===== config.mk =====
export PLATFORM = ihp-sg13g2
export DESIGN_NAME = uart_pkt_parser
export DESIGN_NICKNAME = d
export VERILOG_FILES = /design/src/rtl/uart_pkt_parser.sv
export SDC_FILE = /design/constraint.sdc
export NUM_CORES = 1
export LEC_CHECK = 0
export BUFFER_PORTS_ARGS = -buffer_cell sg13g2_buf_4
export CAP_MARGIN = 5
export CORE_MARGIN = 24
export CORE_UTILIZATION = 57
export CTS_BUF_LIST = sg13g2_buf_4
export CTS_CLUSTER_DIAMETER = 80
export DETAILED_ROUTE_END_ITERATION = 10
export GPL_ROUTABILITY_DRIVEN = 0
export PLACE_DENSITY = 0.79
export SYNTH_ARGS = -nofsm -noshare
export SYNTH_HDL_FRONTEND = slang
export SYNTH_SLANG_ARGS = --single-unit

===== constraint.sdc =====
create_clock -name i_Clk -period 1.5 [get_ports i_Clk]
set_input_delay 0.15 -clock i_Clk [delete_from_list [all_inputs] [get_ports i_Clk]]
set_output_delay 0.15 -clock i_Clk [all_outputs]
set_load 0.05 [all_outputs]

===== src/rtl/uart_pkt_parser.sv =====
// Frame parser for a byte stream from a UART receiver: SOF 0xA5, LEN, payload, XOR checksum.
// Forwards payload bytes as they arrive and reports completion, length/checksum errors and inter-byte timeouts.
module uart_pkt_parser #(
  parameter int MAX_LEN      = 16,
  parameter int TIMEOUT_CLKS = 4340
) (
  input  logic       i_Clk,
  input  logic       i_Rst_L,
  input  logic       i_RX_DV,
  input  logic [7:0] i_RX_Byte,
  output logic       o_Data_DV,
  output logic [7:0] o_Data_Byte,
  output logic       o_Data_Last,
  output logic       o_Pkt_Done,
  output logic       o_Pkt_Err,
  output logic [1:0] o_Err_Code,
  output logic       o_Busy
);

  localparam int              TW        = $clog2(TIMEOUT_CLKS + 1);
  localparam logic [7:0]      SOF       = 8'hA5;
  localparam logic [7:0]      MAX_LEN_B = 8'(MAX_LEN);
  localparam logic [TW-1:0]   TMO_LAST  = TW'(TIMEOUT_CLKS - 1);
  localparam logic [1:0]      ERR_LEN   = 2'b01;
  localparam logic [1:0]      ERR_CHK   = 2'b10;
  localparam logic [1:0]      ERR_TMO   = 2'b11;

  typedef enum logic [1:0] {
    S_IDLE    = 2'd0,
    S_LEN     = 2'd1,
    S_PAYLOAD = 2'd2,
    S_CHECK   = 2'd3
  } state_t;

  function automatic logic [7:0] chk_accum(input logic [7:0] acc, input logic [7:0] data);
    return acc ^ data;
  endfunction

  state_t        state_q, state_d;
  logic [7:0]    len_q, len_d;
  logic [7:0]    acc_q, acc_d;
  logic [7:0]    cnt_q, cnt_d;
  logic [7:0]    cnt_nxt;
  logic [TW-1:0] tmo_q, tmo_d;
  logic          data_dv_q, data_dv_d;
  logic [7:0]    data_byte_q, data_byte_d;
  logic          data_last_q, data_last_d;
  logic          pkt_done_q, pkt_done_d;
  logic          pkt_err_q, pkt_err_d;
  logic [1:0]    err_code_q, err_code_d;
  logic          busy_q, busy_d;

  assign cnt_nxt = cnt_q + 8'd1;

  // Next-state and next-output logic; a byte strobe always takes priority over the timeout.
  always_comb begin
    state_d     = state_q;
    len_d       = len_q;
    acc_d       = acc_q;
    cnt_d       = cnt_q;
    tmo_d       = tmo_q;
    data_dv_d   = 1'b0;
    data_byte_d = data_byte_q;
    data_last_d = 1'b0;
    pkt_done_d  = 1'b0;
    pkt_err_d   = 1'b0;
    err_code_d  = err_code_q;
    case (state_q)
      S_IDLE: begin
        tmo_d = '0;
        if (i_RX_DV && (i_RX_Byte == SOF)) begin
          state_d = S_LEN;
        end else begin
          state_d = S_IDLE;
        end
      end
      default: begin
        if (i_RX_DV) begin
          tmo_d = '0;
          case (state_q)
            S_LEN: begin
              if ((i_RX_Byte == 8'd0) || (i_RX_Byte > MAX_LEN_B)) begin
                pkt_err_d  = 1'b1;
                err_code_d = ERR_LEN;
                state_d    = S_IDLE;
              end else begin
                len_d   = i_RX_Byte;
                acc_d   = i_RX_Byte;
                cnt_d   = 8'd0;
                state_d = S_PAYLOAD;
              end
            end
            S_PAYLOAD: begin
              data_dv_d   = 1'b1;
              data_byte_d = i_RX_Byte;
              acc_d       = chk_accum(acc_q, i_RX_Byte);
              cnt_d       = cnt_nxt;
              if (cnt_nxt == len_q) begin
                data_last_d = 1'b1;
                state_d     = S_CHECK;
              end else begin
                state_d = S_PAYLOAD;
              end
            end
            S_CHECK: begin
              if (i_RX_Byte == acc_q) begin
                pkt_done_d = 1'b1;
              end else begin
                pkt_err_d  = 1'b1;
                err_code_d = ERR_CHK;
              end
              state_d = S_IDLE;
            end
            default: begin
              state_d = S_IDLE;
            end
          endcase
        end else if (tmo_q == TMO_LAST) begin
          pkt_err_d  = 1'b1;
          err_code_d = ERR_TMO;
          tmo_d      = '0;
          state_d    = S_IDLE;
        end else begin
          tmo_d = tmo_q + TW'(1);
        end
      end
    endcase
    busy_d = (state_d != S_IDLE);
  end

  // State and output registers; reset drops any frame in progress without reporting it.
  always_ff @(posedge i_Clk or negedge i_Rst_L) begin
    if (!i_Rst_L) begin
      state_q     <= S_IDLE;
      len_q       <= 8'd0;
      acc_q       <= 8'd0;
      cnt_q       <= 8'd0;
      tmo_q       <= '0;
      data_dv_q   <= 1'b0;
      data_byte_q <= 8'd0;
      data_last_q <= 1'b0;
      pkt_done_q  <= 1'b0;
      pkt_err_q   <= 1'b0;
      err_code_q  <= 2'b00;
      busy_q      <= 1'b0;
    end else begin
      state_q     <= state_d;
      len_q       <= len_d;
      acc_q       <= acc_d;
      cnt_q       <= cnt_d;
      tmo_q       <= tmo_d;
      data_dv_q   <= data_dv_d;
      data_byte_q <= data_byte_d;
      data_last_q <= data_last_d;
      pkt_done_q  <= pkt_done_d;
      pkt_err_q   <= pkt_err_d;
      err_code_q  <= err_code_d;
      busy_q      <= busy_d;
    end
  end

  assign o_Data_DV   = data_dv_q;
  assign o_Data_Byte = data_byte_q;
  assign o_Data_Last = data_last_q;
  assign o_Pkt_Done  = pkt_done_q;
  assign o_Pkt_Err   = pkt_err_q;
  assign o_Err_Code  = err_code_q;
  assign o_Busy      = busy_q;

endmodule


==> insert_results.sql, run 1 <==
INSERT INTO impl_metrics (metric_group, metric, value, unit) VALUES
('run_status', 'outcome', 'finished, final reports clean', ''),
('hold_path', 'worst_hold_path_type', 'in -> reg', ''),
('power_and_ir_drop', 'seq_power_share', '62.8', '%'),
('worst_setup_path', 'slowest_stage', 'dfrbpq_1', ''),
('drt', 'route.vias.total', '2028', ''),
('worst_setup_path', 'crit_arrival', '1350', 'ps'),
('die', 'die_height', '141', 'um'),
('sta', 'final-setup-viol-count', '0', ''),
('sta', 'max_freq', '788', 'MHz'),
('die', 'die_x', '141', 'um'),
('power_and_ir_drop', 'vdd_drop_max', '0.00891', 'V'),
('sta', 'setup_repair_after_global_routing_missed_its_margin', 'false', ''),
('clock_network', 'post-cts-setup-buffer-count', '0', ''),
('die', 'std_cell_rows', '24', ''),
('drt', 'detail_route.wirelength.metal2', '4.51', 'mm'),
('drt', 'totalWireLength', '8.31', 'mm'),
('global_routing', 'global_route.overflow_total', '0', ''),
('yosys', 'synth.most_common_cell', 'dfrbpq_1', ''),
('power_and_ir_drop', 'switching_share_of_power', '25.5', '%'),
('global_routing', 'antenna_found_initial', '0', ''),
('sta', 'skew_final', '5.95', 'ps'),
('power_and_ir_drop', 'power.combinational.fraction', '24.1', '%'),
('yosys', 'synth_area_per_cell', '18.2', 'sq um'),
('yosys', 'yosys-top-cells-area', 'dfrbpq_1, xor2_1, mux2_1', ''),
('drt', 'number_of_drc_markers_after_the_initial_detailed_route_iteration', '166', ''),
('global_routing', 'first_pass_grt_wire_length', '13.6', 'mm'),
('worst_setup_path', 'slowest_delay', '240', 'ps'),
('yosys', 'ys.warnings.count', '1', ''),
('finish', 'fillerInstances', '410', ''),
('drt', 'drcViolationCount', '0', ''),
('placement', 'io_port_bufs', '25', ''),
('worst_setup_path', 'timing.critical_path.fanout_max', '8', ''),
('worst_setup_path', 'worstPathCellList', 'nand3b_1 -> nor4_2 -> a21oi_2 -> buf_1 -> a221oi_1', ''),
('clock_network', 'tritoncts', 'done', ''),
('yosys', 'post_synth_num_cell_types', '35', ''),
('sta', 'timing.setup.tns', '0', 'ps'),
('power_and_ir_drop', 'clockPowerShare', '13.1', '%'),
('worst_setup_path', 'critPathLaunchType', 'flop', ''),
('yosys', 'synth_area', '4980', 'sq um'),
('finish', 'area.growth.synth_to_final', '11.1', '%'),
('sta', 'tightest_slew', '302', 'ps'),
('clock_network', 'insertion_delay', '230', 'ps'),
('global_routing', 'globalRouteTotalUtil', '6.11', '%'),
('drt', 'metal4RoutedLength', '197', 'um'),
('yosys', 'synthCells', '274', ''),
('clock_network', 'clock_path_buffers', '2', ''),
('clock_network', 'numCtsBuffers', '9', ''),
('finish', 'instances_no_fill', '322', ''),
('yosys', 'top_area_cell_type_share_of_the_netlist_area', '53.2', '%'),
('flow_run', 'timing.max_cap.violations', '0', ''),
('power_and_ir_drop', 'leakagePower', '213', 'nW'),
('finish', 'diodes', '0', ''),
('finish', 'num-nets-final', '333', ''),
('drt', 'dr_wl_metal3', '3.61', 'mm'),
('clock_network', 'h-tree-depth', '3', ''),
('worst_setup_path', 'cp_data_required_time', '1580', 'ps'),
('drt', 'post_drt_via_cell_ratio', '6.30', ''),
('worst_setup_path', 'path_class', 'reg -> reg', ''),
('clock_network', 'cts.sink_count', '54', ''),
('yosys', 'ys_ff_latch', '54', ''),
('yosys', 'synth_sequential_area_ratio', '53.2', '%'),
('global_routing', 'grt_pass1_vias', '2154', ''),
('die', 'tapCellCount', '0', ''),
('power_and_ir_drop', 'netSwitchingPower', '0.00102', 'W'),
('clock_network', 'clock_pin_slew_on_the_worst_setup_and_hold_paths', '50', 'ps'),
('yosys', 'post-synth-top-area-cell', 'dfrbpq_1', ''),
('clock_network', 'hold_buffers', '0', ''),
('sta', 'slew_violations', '0', ''),
('placement', 'placed_cells', '311', ''),
('clock_network', 'clock_root_buffer_master', 'buf_4', ''),
('sta', 'hold_viol', '0', '');
-- worst max-delay path, delay by kind of cell (launching register included) --
family / cells / cell delay, ps
AOI/OAI and AO/OA: 2 / 330
buffers and inverters: 1 / 170
DFF: 1 / 240
and+or+nand+nor: 2 / 390
-- cell type report --
class	count	area (sq um)	share of cell area [%]
Sequential cell	54	2650	47.9
Multi-Input combinational cell	192	2110	38.2
Timing Repair Buffer	46	524	9.49
Clock buffer	9	131	2.36
Inverter	19	103	1.87
Clock inverter	2	10.9	0.197
-- cells by family after synthesis --
logic type,after synthesis,share of synthesized area [%]
AND/OR/NAND/NOR,100,18.8
flip-flops,54,53.2
AO/OA/AOI/OAI,52,11.0
buffers and inverters,28,4.38
XOR/XNOR,27,7.88
multiplexers,13,4.78
-- state kept, by name, summed over array words and instances (netlist names) --
register and flops:
o_Busy 1, len_q 8, tmo_q 13, state_q 2, acc_q 8, cnt_q 8
o_Data_Last 1, o_Pkt_Done 1, o_Err_Code 2, o_Data_DV 1, o_Data_Byte 8, o_Pkt_Err 1
-- power groups by stage --
| stage | sequential [W] | combinational, W | clock [W] |
|---|---|---|---|
| 3_3_place_gp | 0.00255 | 0.000961 | 0 |
| 3_5_place_dp | 0.00255 | 0.000980 | 0 |
| 2_1_floorplan | 0.00276 | 0.000404 | 0 |
| 5_1_grt | 0.00255 | 0.00106 | 0.000600 |
| 6_report | 0.00252 | 0.000968 | 0.000525 |
| 4_1_cts | 0.00253 | 0.000984 | 0.000540 |
-- per-layer routing --
layer	GRT usage (%)	vias to the layer above	part of all wire, %
Metal1	-	1086	-
Metal2	16.0	915	54
Metal3	9.27	27	43
Metal4	0	0	2.4
Metal5	0	-	0
-- metrics by stage --
step                      power (W)  cell area (sq um)  util (%)  worst slack (ps)  hold slack (ps)
after floorplan             0.00316               4980         -               367              247
after global placement      0.00351               5390      63.7               244              277
after detailed placement    0.00354               5390      63.7               213              278
after CTS                   0.00405               5530      65.4               256             95.9
after global routing        0.00421               5530      65.4               111             89.0
final                       0.00402               5530      65.4               231              109
-- worst paths after layout --
check	cells past startpoint	startpoint	slack (ps)	end
hold / removal	3	i_RX_Byte[6]	110	acc_q[6]
setup / recovery	5	state_q[1]	230	acc_q[4]
hold reg to reg	1	len_q[6]	290	len_q[6]
setup reg to reg	5	state_q[1]	230	acc_q[4]
min in group asynchronous	1	i_Rst_L	130	cnt_q[0]
max in group asynchronous	3	i_Rst_L	880	state_q[1]
-- layout by cell type (no fill, tap or decap), drive strengths merged --
cell	count
nor3	6
and3	4
nor2b	6
nand2b	3
or3	1
xnor2	11
or2	2
xor2	16
a21o	5
a21oi	15
a221oi	9
nand2	15
buf	55
dfrbpq	54
and2	14
o21ai	21
nor2	24
nand3	9
mux2	13
inv	21
nor4	4
nand3b	2
or4	3
and4	1
a22oi	2
nand4	6
Note: power is estimated with default switching activity, not from simulation.
==> run 2: changes to the inputs <==
--- a/config.mk
+++ b/config.mk
@@ -8,7 +8,7 @@
 export BUFFER_PORTS_ARGS = -buffer_cell sg13g2_buf_4
 export CAP_MARGIN = 5
 export CORE_MARGIN = 24
-export CORE_UTILIZATION = 57
+export CORE_UTILIZATION = 54
 export CTS_BUF_LIST = sg13g2_buf_4
 export CTS_CLUSTER_DIAMETER = 80
 export DETAILED_ROUTE_END_ITERATION = 10
==> constraint.sdc (replaced) <==
create_clock -name i_Clk -period 1.05 [get_ports i_Clk]
set_input_delay 0.105 -clock i_Clk [delete_from_list [all_inputs] [get_ports i_Clk]]
set_output_delay 0.105 -clock i_Clk [all_outputs]
set_load 0.05 [all_outputs]
==> insert_results.sql, run 2 (same netlist as run 1, synthesis figures left out) <==
INSERT INTO impl_metrics (metric_group, metric, value, unit) VALUES
('global_routing', 'first_pass_grt_wire_length', '13.8', 'mm'),
('power_and_ir_drop', 'leakagePower', '205', 'nW'),
('finish', 'final_area', '5950', 'sq um'),
('placement', 'pre_cts_ws', '-41.1', 'ps'),
('die', 'die_height', '144', 'um'),
('sta', 'final-setup-viol-count', '26', ''),
('clock_network', 'h-tree-depth', '3', ''),
('worst_setup_path', 'reg2reg_slack', '-60', 'ps'),
('clock_network', 'clock_root_buffer_master', 'buf_4', ''),
('run_status', 'outcome', 'finished, violations left', ''),
('power_and_ir_drop', 'cellPowerDensity', '990', 'nW/um^2'),
('die', 'floorplan.initialDensity', '57.4', '%'),
('clock_network', 'cts.sink_count', '54', ''),
('clock_network', 'clock_path_buffers', '2', ''),
('finish', 'layout_commonest_cell', 'dfrbpq_1', ''),
('run_status', 'failed_checks', 'negative setup slack', ''),
('placement', 'dp_hpwl', '6.46', 'mm'),
('worst_setup_path', 'timing.critical_path.fanout_max', '8', ''),
('finish', 'max_flop_register', 'tmo_q', ''),
('global_routing', 'antenna_found_initial', '0', ''),
('global_routing', 'globalRouteTotalUtil', '6.01', '%'),
('sta', 'final_critical_path_setup_slack', '-61.5', 'ps'),
('die', 'placeableCoreArea', '8670', 'sq um'),
('worst_setup_path', 'crit_arrival', '1220', 'ps'),
('drt', 'drcViolationCount', '0', ''),
('sta', 'period_needed', '1110', 'ps'),
('global_routing', 'global_route.overflow_total', '0', ''),
('drt', 'firstDrtPassIters', '4', ''),
('drt', 'wire_per_inst', '23.2', 'um'),
('sta', 'max_freq', '900', 'MHz'),
('drt', 'route.vias.total', '2193', ''),
('sta', 'tightest_slew', '214', 'ps'),
('global_routing', 'largest_net_degree_at_the_start_of_global_routing', '9', ''),
('die', 'std_cell_rows', '24', ''),
('drt', 'post_drt_via_cell_ratio', '6.04', ''),
('sta', 'slew_violations', '0', ''),
('sta', 'hold_viol', '0', ''),
('worst_setup_path', 'critPathLaunchType', 'flop', ''),
('power_and_ir_drop', 'vdd_drop_max', '0.0109', 'V'),
('drt', 'number_of_drc_markers_after_the_initial_detailed_route_iteration', '186', ''),
('sta', 'final.period_utilization', '106', '%'),
('clock_network', 'clock_pin_slew_on_the_worst_setup_and_hold_paths', '60', 'ps'),
('clock_network', 'tritoncts', 'done', ''),
('sta', 'skew_final', '11.1', 'ps'),
('clock_network', 'numCtsBuffers', '9', ''),
('hold_path', 'worst_hold_path_type', 'in -> reg', ''),
('drt', 'totalWireLength', '8.42', 'mm'),
('flow_run', 'timing.max_cap.violations', '0', ''),
('finish', 'diodes', '0', ''),
('placement', 'placedInstanceArea', '5680', 'sq um'),
('die', 'tapCellCount', '0', ''),
('finish', 'layout.cells.most_common_list', 'dfrbpq_1, buf_1, buf_4', ''),
('finish', 'post_route_cells_drive_above_1_share', '20.9', '%'),
('sta', 'slew_headroom', '91.5', '%'),
('power_and_ir_drop', 'post-layout-total-power', '0.00589', 'W'),
('drt', 'final_antenna_violating_net_count', '0', ''),
('sta', 'drv_fanout', '0', ''),
('placement', 'io_port_bufs', '25', ''),
('die', 'die_x', '144', 'um'),
('worst_setup_path', 'critical_path.endpoint_type', 'flop', ''),
('global_routing', 'grt_pass1_vias', '2203', ''),
('finish', 'fillerInstances', '411', ''),
('sta', 'setup_repair_after_global_routing_missed_its_margin', 'true', ''),
('clock_network', 'insertion_delay', '240', 'ps'),
('worst_setup_path', 'cp_data_required_time', '1160', 'ps'),
('finish', 'num-nets-final', '369', ''),
('die', 'boundaryPins', '26', ''),
('finish', 'largest_register_ffs', '13', ''),
('worst_setup_path', 'path_class', 'reg -> reg', ''),
('finish', 'area.growth.synth_to_final', '19.5', '%'),
('die', 'floorplan.die_area', '20700', 'sq um');
-- run 2: cell types whose count changed in the layout (fill, tap and decap cells not counted), moves of 4 or more --
cell and delta:
buf_1 +17, buf_2 +15, dfrbpq_1 -9, dfrbpq_2 +9
buf_8 +4, inv_1 +4
-- run 2: report_power, final --
part / internal [W] / switching [W]
logic: 0.000668 / 0.000875
registers: 0.00338 / 0.000186
clock network: 0.000337 / 0.000446
-- run 2: routing by layer --
layer,vias up,track usage (%),wire (um)
Metal5,-,0,0
Metal4,0,0.0913,216
Metal3,47,9.35,3740
Metal2,981,15.3,4460
Metal1,1165,-,-
-- run 2: final timing paths --
check,start,to,depth (start not counted)
setup reg to reg,state_q[0],cnt_q[4],6
setup / recovery,state_q[0],cnt_q[4],6
max in group asynchronous,i_Rst_L,tmo_q[4],3
hold / removal,i_RX_Byte[1],acc_q[1],3
min in group asynchronous,i_Rst_L,acc_q[2],1
hold reg to reg,len_q[6],len_q[6],1
-- run 2: critical path, stage by stage, from the launching register on --
cell and delay (ps):
dfrbpq_2 220, nand3b_1 150, nor4_2 200, a21oi_2 140, buf_8 120, o21ai_1 110
o21ai_1 60
-- run 2: final cells by class --
| type | instances | area, sq um | share of cell area (%) |
|---|---|---|---|
| multi-input cells | 192 | 2130 | 35.9 |
| inverters | 19 | 105 | 1.77 |
| repair buffers | 82 | 878 | 14.8 |
| clock buffers | 9 | 131 | 2.20 |
| clock inverters | 7 | 38.1 | 0.641 |
| flip-flops and latches | 54 | 2660 | 44.8 |
-- run 2: per-stage QoR --
stage,hold WS (ps),util [%],setup TNS (ps),std cells
CTS,51.6,68.2,-377,362
floorplan,202,-,-48.6,274
detailed placement,278,65.5,-324,344
finish,52.5,68.6,-841,363
global route,36.6,68.6,-2750,363
global placement,275,65.5,-94.3,344
-- run 2: what timing repair did --
action	in CTS	in global routing
gates resized for setup	11	10
setup buffers	2	2
gates cloned	0	0
pin swaps	7	8
setup endpoints to repair	25	39
hold buffers	0	0
==> run 3: changes to the inputs <==
--- a/config.mk
+++ b/config.mk
@@ -14,6 +14,7 @@
 export DETAILED_ROUTE_END_ITERATION = 10
 export GPL_ROUTABILITY_DRIVEN = 0
 export PLACE_DENSITY = 0.79
+export RECOVER_POWER = 25
 export SYNTH_ARGS = -nofsm -noshare
 export SYNTH_HDL_FRONTEND = slang
 export SYNTH_SLANG_ARGS = --single-unit
==> insert_results.sql, run 3 (same netlist as run 1, synthesis figures left out) <==
INSERT INTO impl_metrics (metric_group, metric, value, unit) VALUES
('run_status', 'outcome', 'finished, violations left', ''),
('run_status', 'failed_checks', 'negative setup slack', ''),
('sta', 'hold_viol', '0', ''),
('finish', 'layout_commonest_cell', 'dfrbpq_1', ''),
('die', 'die_x', '144', 'um'),
('clock_network', 'hold_buffers', '0', ''),
('placement', 'placed_cells', '344', ''),
('drt', 'wire_per_inst', '23.2', 'um'),
('drt', 'route.vias.total', '2193', ''),
('global_routing', 'antenna_found_initial', '0', ''),
('finish', 'final_core_density', '68.5', '%'),
('power_and_ir_drop', 'cellPowerDensity', '991', 'nW/um^2'),
('sta', 'final.period_utilization', '106', '%'),
('hold_path', 'worst_hold_path.endpoint', 'acc_q[1]', ''),
('die', 'std_cell_rows', '24', ''),
('global_routing', 'grt_pass1_vias', '2203', ''),
('clock_network', 'cts.sink_count', '54', ''),
('worst_setup_path', 'cp_data_required_time', '1160', 'ps'),
('sta', 'skew_final', '11.1', 'ps'),
('finish', 'layout.cells.most_common_list', 'dfrbpq_1, buf_1, buf_4', ''),
('sta', 'slew_violations', '0', ''),
('finish', 'num-nets-final', '369', ''),
('worst_setup_path', 'path_class', 'reg -> reg', ''),
('finish', 'area.growth.synth_to_final', '19.4', '%'),
('power_and_ir_drop', 'vdd_drop_max', '0.0109', 'V'),
('sta', 'setup_repair_after_global_routing_missed_its_margin', 'true', ''),
('power_and_ir_drop', 'leakagePower', '205', 'nW'),
('worst_setup_path', 'worstReg2RegStart', 'state_q[0]', ''),
('finish', 'max_flop_register', 'tmo_q', ''),
('clock_network', 'clock_path_buffers', '2', ''),
('worst_setup_path', 'timing.critical_path.fanout_max', '8', ''),
('power_and_ir_drop', 'clockPowerShare', '13.3', '%'),
('clock_network', 'h-tree-depth', '3', ''),
('placement', 'dp_hpwl', '6.46', 'mm'),
('sta', 'drv_fanout', '0', ''),
('drt', 'firstDrtPassIters', '4', ''),
('power_and_ir_drop', 'power.combinational.fraction', '26.2', '%'),
('global_routing', 'largest_net_degree_at_the_start_of_global_routing', '9', ''),
('hold_path', 'worst_hold_path_type', 'in -> reg', ''),
('global_routing', 'global_route.overflow_total', '0', ''),
('hold_path', 'hold_path_depth', '3', ''),
('power_and_ir_drop', 'switching_share_of_power', '25.6', '%'),
('worst_setup_path', 'timing.reg2reg.worst_path_depth', '6', ''),
('drt', 'number_of_drc_markers_after_the_initial_detailed_route_iteration', '186', ''),
('sta', 'slew_headroom', '91.5', '%'),
('sta', 'max_freq', '900', 'MHz'),
('power_and_ir_drop', 'post-layout-total-power', '0.00589', 'W'),
('clock_network', 'clock_pin_slew_on_the_worst_setup_and_hold_paths', '60', 'ps'),
('die', 'placeableCoreArea', '8670', 'sq um'),
('drt', 'final_antenna_violating_net_count', '0', ''),
('worst_setup_path', 'reg2reg_slack', '-60', 'ps'),
('placement', 'io_port_bufs', '25', ''),
('worst_setup_path', 'crit_arrival', '1220', 'ps'),
('die', 'die_height', '144', 'um'),
('clock_network', 'insertion_delay', '240', 'ps'),
('sta', 'final_critical_path_setup_slack', '-61.5', 'ps'),
('power_and_ir_drop', 'netSwitchingPower', '0.00151', 'W'),
('worst_setup_path', 'critical_path.endpoint_type', 'flop', ''),
('sta', 'timing.setup.tns', '-842', 'ps'),
('finish', 'diodes', '0', ''),
('finish', 'instances_no_fill', '363', ''),
('sta', 'tightest_slew', '214', 'ps'),
('finish', 'largest_register_ffs', '13', ''),
('clock_network', 'clock_root_buffer_master', 'buf_4', ''),
('power_and_ir_drop', 'cell_internal_power_dissipation', '0.00438', 'W'),
('drt', 'totalWireLength', '8.41', 'mm'),
('finish', 'post_route_cells_drive_above_1_share', '20.4', '%'),
('flow_run', 'timing.max_cap.violations', '0', ''),
('sta', 'final-setup-viol-count', '26', ''),
('die', 'floorplan.initialDensity', '57.4', '%'),
('global_routing', 'first_pass_grt_wire_length', '13.8', 'mm'),
('drt', 'drcViolationCount', '0', ''),
('clock_network', 'numCtsBuffers', '9', ''),
('worst_setup_path', 'worstReg2RegEnd', 'cnt_q[4]', ''),
('die', 'tapCellCount', '0', ''),
('clock_network', 'tritoncts', 'done', ''),
('drt', 'post_drt_via_cell_ratio', '6.04', ''),
('hold_path', 'min-delay-start', 'i_RX_Byte[1]', ''),
('global_routing', 'globalRouteTotalUtil', '6.01', '%'),
('die', 'floorplan.die_area', '20700', 'sq um'),
('sta', 'period_needed', '1110', 'ps'),
('worst_setup_path', 'critPathLaunchType', 'flop', ''),
('power_and_ir_drop', 'seq_power_share', '60.5', '%'),
('die', 'boundaryPins', '26', '');
==> run 3: changes by cell type in the layout (fill, tap and decap cells not counted) <==
cell	delta
buf_1	+2
buf_2	-1
buf_4	-1
==> run 3: worst max-delay path, cell delays in order (launching register included) <==
cell and delay, ps:
dfrbpq_2 220, nand3b_1 150, nor4_2 200, a21oi_2 140, buf_8 120, o21ai_1 110
o21ai_1 60
==> run 3: metrics by stage <==
| stage | hold WS (ps) | instance area (sq um) | setup WS, ps |
|---|---|---|---|
| after floorplan | 202 | 4990 | -34.6 |
| after CTS | 51.6 | 5910 | -45.2 |
| final | 52.5 | 5940 | -61.5 |
| after global placement | 275 | 5680 | -33.2 |
| after global routing | 36.6 | 5940 | -135 |
| after detailed placement | 278 | 5680 | -41.1 |
==> run 3: how the worst max path moves through the flow <==
stage | from | end | slack (ps) | cells past startpoint
after detailed placement | cnt_q[3] | state_q[0] | -40 | 5
after CTS | cnt_q[1] | state_q[0] | -50 | 5
after global placement | cnt_q[3] | state_q[0] | -30 | 5
after global routing | state_q[0] | cnt_q[4] | -140 | 6
final | state_q[0] | cnt_q[4] | -60 | 6
after floorplan | cnt_q[1] | state_q[0] | -30 | 6
==> run 3: cell type report <==
class | instances | area [sq um]
Inverter | 19 | 105
Clock buffer | 9 | 131
Timing Repair Buffer | 82 | 869
Multi-Input combinational cell | 192 | 2130
Sequential cell | 54 | 2660
Fill cell | 413 | 2730
Clock inverter | 7 | 38.1
==> run 3: power groups by stage <==
stage,registers (W),logic [W],clock network [W]
floorplan,0.00395,0.000578,0
global placement,0.00358,0.00149,0
detailed placement,0.00360,0.00152,0
CTS,0.00356,0.00156,0.000801
global route,0.00360,0.00168,0.000878
finish,0.00356,0.00154,0.000783
==> run 3: routing by layer <==
layer | wire, um | global-route usage (%) | part of all wire [%] | vias to the layer above
Metal1 | - | - | - | 1166
Metal4 | 217 | 0.0913 | 2.6 | 0
Metal5 | 0 | 0 | 0 | -
Metal2 | 4460 | 15.3 | 53 | 980
Metal3 | 3730 | 9.35 | 44 | 47
==> run 3: what timing repair did <==
action	CTS	global route
resized for setup	11	10
pin swaps	7	8
gates cloned	0	0
setup buffers	2	2
endpoints found under the setup margin	25	39
